<file path="config.mk">
export PLATFORM = ihp-sg13g2
export DESIGN_NAME = regfile_multiport
export DESIGN_NICKNAME = d
export VERILOG_FILES = /design/src/rtl/regfile_multiport.sv
export SDC_FILE = /design/constraint.sdc
export NUM_CORES = 1
export LEC_CHECK = 0
export ABC_AREA = 1
export BUFFER_PORTS_ARGS = -buffer_cell sg13g2_buf_1
export CAP_MARGIN = 20
export CELL_PAD_IN_SITES_DETAIL_PLACEMENT = 0
export CELL_PAD_IN_SITES_GLOBAL_PLACEMENT = 2
export CORE_MARGIN = 17
export CORE_UTILIZATION = 41
export CTS_BUF_LIST = sg13g2_buf_16
export CTS_CLUSTER_DIAMETER = 200
export DETAILED_ROUTE_END_ITERATION = 7
export PLACE_DENSITY_LB_ADDON = 0.12
export SLEW_MARGIN = 10
export SYNTH_ARGS = -nofsm -noshare
export SYNTH_HDL_FRONTEND = slang
export SYNTH_SLANG_ARGS = --single-unit
</file>
<file path="constraint.sdc">
create_clock -name clk -period 1.8 [get_ports clk]
set_clock_uncertainty 0.1 [all_clocks]
set_input_delay 0.18 -clock clk [delete_from_list [all_inputs] [get_ports clk]]
set_output_delay 0.18 -clock clk [all_outputs]
set_load 0.05 [all_outputs]
</file>
<file path="src/rtl/regfile_multiport.sv">
// Parametrised multi-read-port register file with one write port and asynchronous reads.
// Includes an optional hardwired zero entry, optional write-to-read bypass, and a post-reset clear engine.
module regfile_multiport #(
  parameter int AWL      = 5,
  parameter int DWL      = 32,
  parameter int NRP      = 2,
  parameter int ZERO_REG = 1,
  parameter int BYPASS   = 1
) (
  input  logic               clk,
  input  logic               rst_n,
  input  logic               wen,
  input  logic [AWL-1:0]     WA,
  input  logic [DWL-1:0]     WD,
  input  logic [NRP*AWL-1:0] RA,
  output logic [NRP*DWL-1:0] RD,
  output logic               init_busy
);

  localparam int DEPTH = 2 ** AWL;

  typedef enum logic {
    CLEAR,
    READY
  } state_t;

  state_t         state;
  logic [AWL:0]   clr_cnt;
  logic           user_we;
  logic           mem_we;
  logic [AWL-1:0] mem_wa;
  logic [DWL-1:0] mem_wd;

  assign init_busy = (state == CLEAR);
  assign user_we   = wen && !((ZERO_REG != 0) && (WA == '0));

  // The clear engine owns the write port until every entry has been zeroed.
  always_comb begin
    mem_we = 1'b0;
    mem_wa = WA;
    mem_wd = WD;
    if (state == CLEAR) begin
      mem_we = 1'b1;
      mem_wa = clr_cnt[AWL-1:0];
      mem_wd = '0;
    end else begin
      mem_we = user_we;
    end
  end

  always_ff @(posedge clk or negedge rst_n) begin
    if (!rst_n) begin
      state   <= CLEAR;
      clr_cnt <= '0;
    end else begin
      case (state)
        CLEAR: begin
          clr_cnt <= clr_cnt + 1'b1;
          if (clr_cnt == (AWL + 1)'(DEPTH - 1))
            state <= READY;
        end
        READY: begin
          state   <= READY;
          clr_cnt <= clr_cnt;
        end
        default: begin
          state   <= CLEAR;
          clr_cnt <= '0;
        end
      endcase
    end
  end

  // One LUT-RAM bank per read port, all written identically.
  for (genvar p = 0; p < NRP; p++) begin : g_port
    logic [DWL-1:0] bank [DEPTH];
    logic [AWL-1:0] ra;
    logic [DWL-1:0] rd;

    assign ra = RA[p*AWL +: AWL];

    always_ff @(posedge clk) begin
      if (mem_we)
        bank[mem_wa] <= mem_wd;
    end

    always_comb begin
      rd = '0;
      if (init_busy)
        rd = '0;
      else if ((ZERO_REG != 0) && (ra == '0))
        rd = '0;
      else if ((BYPASS != 0) && wen && (WA == ra))
        rd = WD;
      else
        rd = bank[ra];
    end

    assign RD[p*DWL +: DWL] = rd;
  end

endmodule
</file>
<file path="ihp-sg13g2_excerpts/config.mk">
# Excerpt of ihp-sg13g2/config.mk
# A value set with ?= is a default, which the design's own settings replace.
export DONT_USE_CELLS += \
sg13g2_lgcp_1 \
sg13g2_sighold \
sg13g2_slgcp_1 \
sg13g2_dfrbp_2
export MIN_ROUTING_LAYER    ?= Metal2
export MAX_ROUTING_LAYER    ?= Metal5
</file>
<file path="ihp-sg13g2_excerpts/tech.lef">
# Excerpt of ihp-sg13g2/lef/sg13g2_tech.lef
LAYER Metal1
  TYPE ROUTING ;
  DIRECTION HORIZONTAL ;
  PITCH 0.42 ;
  WIDTH 0.16 ;
END Metal1
LAYER Metal2
  TYPE ROUTING ;
  DIRECTION VERTICAL ;
  PITCH 0.48 ;
  WIDTH 0.20 ;
END Metal2
LAYER Metal3
  TYPE ROUTING ;
  DIRECTION HORIZONTAL ;
  PITCH 0.42 ;
  WIDTH 0.20 ;
END Metal3
LAYER Metal4
  TYPE ROUTING ;
  DIRECTION VERTICAL ;
  PITCH 0.48 ;
  WIDTH 0.20 ;
END Metal4
LAYER Metal5
  TYPE ROUTING ;
  DIRECTION HORIZONTAL ;
  PITCH 0.42 ;
  WIDTH 0.20 ;
END Metal5
# Excerpt of ihp-sg13g2/lef/sg13g2_stdcell.lef
SITE CoreSite
  CLASS CORE ;
  SIZE 0.48 BY 3.78 ;
END CoreSite
</file>
<file path="ihp-sg13g2_excerpts/setRC.tcl">
# Excerpt of ihp-sg13g2/setRC.tcl
# Resistance in kohm and capacitance in pF, per um of wire. Final timing uses extracted values instead.
set_layer_rc -layer Metal2 -resistance 2.53519E-03 -capacitance 1.69121E-04
set_layer_rc -layer Metal3 -resistance 1.54329E-03 -capacitance 1.82832E-04
set_layer_rc -layer Metal4 -resistance 6.31424E-04 -capacitance 1.66454E-04
set_layer_rc -layer Metal5 -resistance 6.84051E-04 -capacitance 8.57431E-05
set_wire_rc -signal -resistance 2.07259E-03 -capacitance 1.73072E-04
set_wire_rc -clock -resistance 2.48603E-03 -capacitance 1.44812E-04
</file>
<file path="ihp-sg13g2_excerpts/cells.lib">
/* Parts of the Liberty data used for synthesis and timing (excerpt, values as in the source).
   Cells: for some kinds of gate, the type with the most instances after synthesis. It also covers
   part of the worst setup path after synthesis. Delay tables are given for some arcs of that path,
   cut to the rows and columns near its slews and loads. Of an arc's conditions, only those that set
   its delay on the path are kept. Everything else is left out. */
/* ihp-sg13g2/lib/sg13g2_stdcell_typ_1p20V_25C.lib */
library (sg13g2_stdcell_typ_1p20V_25C) {
  delay_model : table_lookup;
  capacitive_load_unit (1,pf);
  leakage_power_unit : "1pW";
  time_unit : "1ns";
  voltage_unit : "1V";
  nom_temperature : 25;
  nom_voltage : 1.2;
  operating_conditions (sg13g2_stdcell_typ_1p20V_25C) {
    process : 1;
    temperature : 25;
    voltage : 1.2;
  }
  lu_table_template (TIMING_DELAY_7x7ds1) {
    variable_1 : input_net_transition;
    variable_2 : total_output_net_capacitance;
  }
  cell (sg13g2_a21oi_1) {
    area : 9.072;
    pin (Y) {
      direction : "output";
      function : "!((A1*A2)+B1)";
      timing () {
        related_pin : "B1";
        timing_sense : negative_unate;
        timing_type : combinational;
        when : "(A1 * !A2)";
        cell_rise (TIMING_DELAY_7x7ds1) {
          index_1 ("0.0186, 0.0966");
          index_2 ("0.039, 0.0648");
          values ( \
            "0.26846, 0.41776", \
            "0.303945, 0.453705" \
          );
        }
      }
    }
    pin (A1) {
      direction : "input";
      capacitance : 0.00301392;
    }
    pin (A2) {
      direction : "input";
      capacitance : 0.00304949;
    }
    pin (B1) {
      direction : "input";
      capacitance : 0.00287829;
    }
  }
  cell (sg13g2_buf_8) {
    area : 23.5872;
    pin (X) {
      direction : "output";
      function : "A";
      timing () {
        related_pin : "A";
        timing_sense : positive_unate;
        timing_type : combinational;
        cell_rise (TIMING_DELAY_7x7ds1) {
          index_1 ("0.0186, 0.0966");
          index_2 ("0.001, 0.1872");
          values ( \
            "0.0558704, 0.128711", \
            "0.0936785, 0.167695" \
          );
        }
      }
    }
    pin (A) {
      direction : "input";
      capacitance : 0.00856578;
    }
  }
  cell (sg13g2_dfrbpq_1) {
    area : 48.9888;
    cell_leakage_power : 510.516;
    pin (Q) {
      direction : "output";
      function : "IQ";
    }
    pin (CLK) {
      direction : "input";
      capacitance : 0.00276968;
    }
    pin (D) {
      direction : "input";
      capacitance : 0.00141962;
    }
    pin (RESET_B) {
      direction : "input";
      capacitance : 0.00508666;
    }
    ff (IQ,IQN) {
      clear : "RESET_B'";
      clocked_on : "CLK";
      next_state : "D";
    }
  }
  cell (sg13g2_inv_1) {
    area : 5.4432;
    cell_leakage_power : 63.0032;
    pin (Y) {
      direction : "output";
      function : "!(A)";
    }
    pin (A) {
      direction : "input";
      capacitance : 0.00286745;
    }
  }
  cell (sg13g2_nand2_1) {
    area : 7.2576;
    cell_leakage_power : 81.2456;
    pin (Y) {
      direction : "output";
      function : "!(A*B)";
    }
    pin (A) {
      direction : "input";
      capacitance : 0.00288593;
    }
    pin (B) {
      direction : "input";
      capacitance : 0.00297812;
    }
  }
  cell (sg13g2_nor2_1) {
    area : 7.2576;
    pin (Y) {
      direction : "output";
      function : "!(A+B)";
      timing () {
        related_pin : "A";
        timing_sense : negative_unate;
        timing_type : combinational;
        cell_fall (TIMING_DELAY_7x7ds1) {
          index_1 ("0.0186, 0.0966");
          index_2 ("0.001, 0.0234");
          values ( \
            "0.025147, 0.0766595", \
            "0.0514367, 0.123247" \
          );
        }
      }
    }
    pin (A) {
      direction : "input";
      capacitance : 0.00304068;
    }
    pin (B) {
      direction : "input";
      capacitance : 0.00291906;
    }
  }
  cell (sg13g2_o21ai_1) {
    area : 9.072;
    cell_leakage_power : 126.64;
    pin (Y) {
      direction : "output";
      function : "!((A1+A2)*B1)";
      timing () {
        related_pin : "B1";
        timing_sense : negative_unate;
        timing_type : combinational;
        when : "(!A1 * A2)";
        cell_fall (TIMING_DELAY_7x7ds1) {
          index_1 ("0.0186, 0.0966");
          index_2 ("0.001, 0.0234, 0.039");
          values ( \
            "0.0305325, 0.125421, 0.189685", \
            "0.0513187, 0.164905, 0.230136" \
          );
        }
      }
    }
    pin (A1) {
      direction : "input";
      capacitance : 0.00337155;
    }
    pin (A2) {
      direction : "input";
      capacitance : 0.0033406;
    }
    pin (B1) {
      direction : "input";
      capacitance : 0.00320963;
    }
  }
}
</file>
## Word level (Yosys, flattened, before mapping)

Memories as Yosys holds them, arrays and structs flattened.
Index checks and enable logic that the tools add are counted.

- Register bits: 7
- Memory bits (writable): 2,048
- Memories: 2

- Mux-type cells: 14
- Bitwise logic cells: 1
- Eq/ne operators: 3
- Reductions and logical operators: 7
- $add $sub $neg: 1

Memory list:

| memory | words | width | rd ports | clocked after memory_dff | write ports | RTL line | RTL |
|---|---|---|---|---|---|---|---|
| g_port[0].bank | 32 | 32 | 1 | 0 | 1 | 76 | `logic [DWL-1:0] bank [DEPTH];` |
| g_port[1].bank | 32 | 32 | 1 | 0 | 1 | 76 |  |

Operator list:

| cell | count |
|---|---|
| $mux W32 | 7 |
| $logic_not A5 Y1 | 3 |
| $eq A5 B5 Y1 | 2 |
| $add A6 B1 Y6 const B | 1 |
| $eq A6 B5 Y1 const B | 1 |
| $mux W6 | 1 |
| $mux W5 | 1 |
| $mux W1 | 4 |
| $logic_and A1 B1 Y1 | 3 |
| $pmux W1 S2 | 1 |
| $logic_not A1 Y1 | 1 |
| $not A1 Y1 | 1 |

## Longest topological paths before layout

- Depth in word-level cells: 6
- Gate-level depth with buffers: 14

## Least setup slack after synthesis

OpenSTA, ideal clock, no wires.

- Path type: input to output
- Start: in RA[5]
- End: out RD[33]
- Path slack: 300 ps
- Cell stages on the path: 10
- Data required time: 1,520 ps
- Arrival: 1,220 ps
- Path through: buf_2 buf_8 buf_8 buf_4 nor2_1 a21oi_1 buf_2 buf_4 o21ai_1 a21oi_1

- Word-level cells in the longest chain between the ends: 5

Ends and longest elaborated chain:

| what | RTL line | RTL |
|---|---|---|
| start, declared | 15 | `input logic [NRP*AWL-1:0] RA,` |
| parallel branches: the longest is 3 deep, another holds $mem_v2 Z32 W32 | n/a |  |
| $mux W32 * | 91 | `else if ((ZERO_REG != 0) && (ra == '0))` |
| $mux W32 * | 89 | `if (init_busy)` |
| end, declared | 16 | `output logic [NRP*DWL-1:0] RD,` |

Mark *: on every way between the ends.

## Worst setup path after layout

- Start: reg state
- End: mem g_port[1].bank[27][18]

- Word-level cells in the longest chain between the ends: 3

Ends and longest elaborated chain:

| what | RTL line | RTL |
|---|---|---|
| start, declared | 27 | `state_t state;` |
| start signal, assigned | 53 | `state <= CLEAR;` |
| start signal, assigned | 60 | `state <= READY;` |
| start signal, assigned | 63 | `state <= READY;` |
| $mux W1 | 42 | `if (state == CLEAR) begin` |
| $mux W1 | 83 | `if (mem_we)` |
| $mux W1 (implied by the code) | 84 | `bank[mem_wa] <= mem_wd;` |
| end, declared | 76 |  |

Parallel ways exist; a longest one is shown, timed or not.

## The excerpt's cells in the synthesized netlist

Cells by type:

| cell | count | area of all instances (µm²) |
|---|---|---|
| nand2_1 | 2,895 | 21,010.8 |
| o21ai_1 | 1,173 | 10,641.5 |
| dfrbpq_1 | 1,031 | 50,507.5 |
| inv_1 | 790 | 4,300.1 |
| nor2_1 | 316 | 2,293.4 |
| a21oi_1 | 156 | 1,415.2 |
| buf_8 | 150 | 3,538.1 |
| other types (27) | 2,678 | 29,906.7 |
| total | 9,189 | 123,613.2 |

## Slew, load and delay along the worst setup path after synthesis

OpenSTA, ideal clock, no wires.

- Path type: input to output
- Arrival at the input port: 0.1800 ns

Arc by arc:

| cell | timing arc | edges | slew at the input (ns) | load capacitance (pF) | arc delay (ns) | arrival at the output (ns) |
|---|---|---|---|---|---|---|
| buf_2 | A -> X | rise -> rise | 0.0000 | 0.0145 | 0.0677 | 0.2477 |
| buf_8 | A -> X | rise -> rise | 0.0405 | 0.0404 | 0.0820 | 0.3297 |
| buf_8 | A -> X | rise -> rise | 0.0343 | 0.0319 | 0.0756 | 0.4053 |
| buf_4 | A -> X | rise -> rise | 0.0300 | 0.0363 | 0.1058 | 0.5111 |
| nor2_1 | A -> Y | rise -> fall | 0.0529 | 0.0030 | 0.0421 | 0.5532 |
| a21oi_1 | A2 -> Y | fall -> rise | 0.0284 | 0.0027 | 0.0683 | 0.6215 |
| buf_2 | A -> X | rise -> rise | 0.0513 | 0.0182 | 0.0982 | 0.7197 |
| buf_4 | A -> X | rise -> rise | 0.0494 | 0.0330 | 0.1136 | 0.8333 |
| o21ai_1 | B1 -> Y | rise -> fall | 0.0505 | 0.0028 | 0.0473 | 0.8806 |
| a21oi_1 | B1 -> Y | fall -> rise | 0.0354 | 0.0500 | 0.3398 | 1.2204 |

- Arrival: 1.2204 ns
- Data required time: 1.5200 ns
- Path slack: 0.2996 ns

==> results.tsv <==
stage	metric	value	unit
run_status	status	complete, but fails checks	
run_status	failing checks	max-fanout violations, negative setup slack	
drt	Post-DRT Antenna Nets	0	
clock_network	H-tree Lvls	5	
timing	Hold Fails Final Rpt	0	
logic_synthesis	#FFs+latches synth	1031	
global_route	initial antenna violation count	3	
floorplan	Die Y	583	µm
drt	Vias	65900	
final_layout	Area Overhead vs Synth	30.1	%
clock_network	Root Driver	buf_16	
floorplan	# rows	144	
pwr	maximum vdd drop	38400	µV
placement	DP Wirelength	284	mm
worst_setup_path	CP startpoint kind	flop	
pwr	total power draw	65.3	mW
final_layout	fillcell total	17200	
min_path	HP Class	input port to flop	
logic_synthesis	syn_area_per_cell	13.5	µm²
drt	drt first pass iters	5	
worst_setup_path	Crit path required time	1990	ps
clock_network	clock sinks	1031	
logic_synthesis	Netlist cell types	34	
clock_network	clock buffer depth	4	
clock_network	CTS tree	done	
timing	period utilisation layout	104	%
drt	routed length per instance	31.3	µm
clock_network	Worst-path clk slew	30	ps
logic_synthesis	Most used DFF post-synth	dfrbpq_1	
worst_setup_path	crit path from	state	
logic_synthesis	area leader, netlist	dfrbpq_1	
drt	DRC Markers	0	
timing	relative max-transition margin	84.3	%
timing	Setup WS post-layout	-78.8	ps
floorplan	tapcell count	0	
worst_setup_path	flop-to-flop setup slack	-80	ps
final_layout	Final #Nets	11600	
floorplan	Die Wd	583	µm
flow_run	Max Cap Viol	0	
logic_synthesis	top-area cell type share of the netlist area	40.9	%
global_route	GRT overflow	0	
timing	Final min period	1880	ps
drt	Initial DRC Count	3896	
placement	count of buffers from port buffering	114	
global_route	GRT Util Overall	13.3	%
worst_setup_path	Setup crit end	g_port[1].bank[27][18]	
floorplan	Die ar.	340000	µm²
logic_synthesis	Area contributors post-synth	dfrbpq_1 41%, nand2_1 17%, nand3_1 9.4%	
worst_setup_path	Critical R2R Launch	state	
pwr	Leakage Power	9750	nW
drt	drt total wl	362	mm
placement	Final Wtd Congestion	0.506	
worst_setup_path	CP Max Fanout	8	
final_layout	share of cells above drive strength 1	19.3	%
worst_setup_path	reg-to-reg critical path endpoint	g_port[1].bank[27][18]	
timing	setup TNS	-5030	ps
timing	RSZ-0062 raised after global routing	yes	
timing	Slew Viols, Final	0	
floorplan	# IOs	115	
worst_setup_path	critical path capture point type	flop	
worst_setup_path	Crit Path Class	flop to flop	
global_route	largest net degree at the start of global routing	17	
global_route	number of global-route vias before repair	64600	
floorplan	core area	299000	µm²
final_layout	post-route cell area	161000	µm²
drt	via/cell ratio	5.70	
timing	max-fanout violation count	2	
timing	Fmax achieved	532	MHz
min_path	WHS Path Cells	4	
floorplan	Initial Utilization	41.4	%
logic_synthesis	sequential share of the synthesized area	40.9	%
worst_setup_path	reg2reg path depth	15	
logic_synthesis	most common cell in the synthesized netlist	nand2_1	
logic_synthesis	synth warn	1	
worst_setup_path	Worst Path Arrival	2070	ps
logic_synthesis	Post-synth top cells	2895 x nand2_1, 1277 x nand3_1, 1173 x o21ai_1, 1031 x dfrbpq_1, 790 x inv_1	
global_route	first-pass GRT wire length	511	mm
timing	Setup-failing EPs final	213	
placement	dpl ws	-557	ps
logic_synthesis	Synth Instances	9189	
clock_network	Num CTS Buffers	178	
logic_synthesis	cell area after synthesis	124000	µm²
clock_network	worst-skew pair later-pin latency	430	ps
timing	Worst-Margin Slew	393	ps
pwr	power density over the cells	406	nW/µm²
placement	placed cell areas	140000	µm²
final cells by class:
cell class / instances / area (µm²) / area share [%]
sequential: 1031 / 50600 / 31.5
inverter: 798 / 4510 / 2.80
multi-input combinational: 6536 / 55400 / 34.4
timing repair buffer: 1992 / 34800 / 21.6
clock buffer: 179 / 8120 / 5.05
clock inverter: 1 / 5.44 / 0.00338
antenna: 1 / 5.44 / 0.00338
tie: 1024 / 7430 / 4.62
critical path, stage by stage (launching register included):
cell	delay, ps
dfrbpq_2	250
inv_16	50
buf_16	70
buf_16	70
buf_8	70
o21ai_1	140
buf_2	140
nand2_2	50
nor2_2	80
buf_8	110
buf_1	90
nand2_2	120
buf_16	130
buf_16	90
buf_16	70
o21ai_1	90
power by group:
part | switching [mW] | total, mW | internal (mW)
Sequential | 0.830 | 34.3 | 33.5
Combinational | 4.94 | 8.69 | 3.75
Clock | 7.81 | 22.3 | 14.5
Total | 13.6 | 65.3 | 51.7
registers in the layout, indices dropped and copies added (netlist names):
name / count
state: 1
g_port.bank: 1024
clr_cnt: 6
cell families after synthesis:
kind of cell	synth area share [%]
xor gates and xnor gates	0.117
and+or+nand+nor	34.1
AOI/OAI and AO/OA	9.81
buffers and inverters	15.0
other	0.00587
DFF	40.9
muxes	0.103
worst min path at each step:
stage,slack (ps),start,endpoint
floorplan,160,clr_cnt[5],clr_cnt[5]
global placement,170,clr_cnt[5],clr_cnt[5]
detailed placement,180,g_port[1].bank[0][4],g_port[1].bank[0][4]
CTS,40,WD[17],g_port[1].bank[26][17]
global route,70,WD[17],g_port[1].bank[26][17]
finish,150,WD[13],g_port[1].bank[27][13]
layout by cell type, fill, tap and decap left out, types with 5 or more instances in the layout:
master,n
nand2_1,2815
nand3_1,1277
o21ai_1,1173
tiehi,1024
dfrbpq_1,990
inv_1,758
buf_1,675
nand2_2,566
buf_8,512
buf_16,428
nor2_1,304
buf_2,291
buf_4,235
nand2b_1,98
a21oi_1,91
a21oi_2,67
nor2b_1,61
dfrbpq_2,41
dlygate4sd3_1,30
inv_2,26
nor2_2,24
nand3b_1,15
nor2b_2,15
inv_4,12
mux2_1,7
xor2_1,5
xnor2_1,5
metrics by stage:
stage	instances	utilization, %	hold slack [ps]
after global routing	11600	53.9	72.0
final	11600	53.9	154
after global placement	11100	47.0	169
after floorplan	10200	-	157
after detailed placement	11100	47.0	180
after CTS	11400	50.7	38.2
layer usage:
| metal | track usage [%] | routed length (µm) |
|---|---|---|
| Metal2 | 29.9 | 176000 |
| Metal3 | 23.3 | 172000 |
| Metal4 | 0.346 | 14000 |
| Metal5 | 0.0546 | 743 |
repair_timing:
item,CTS,global route
hold endpoints to repair,208,0
endpoints found under the setup margin,389,759
pin swaps,59,130
hold buffers,30,0
setup buffers,66,165
resized for setup,321,820
(Power assumes the default switching activity.)
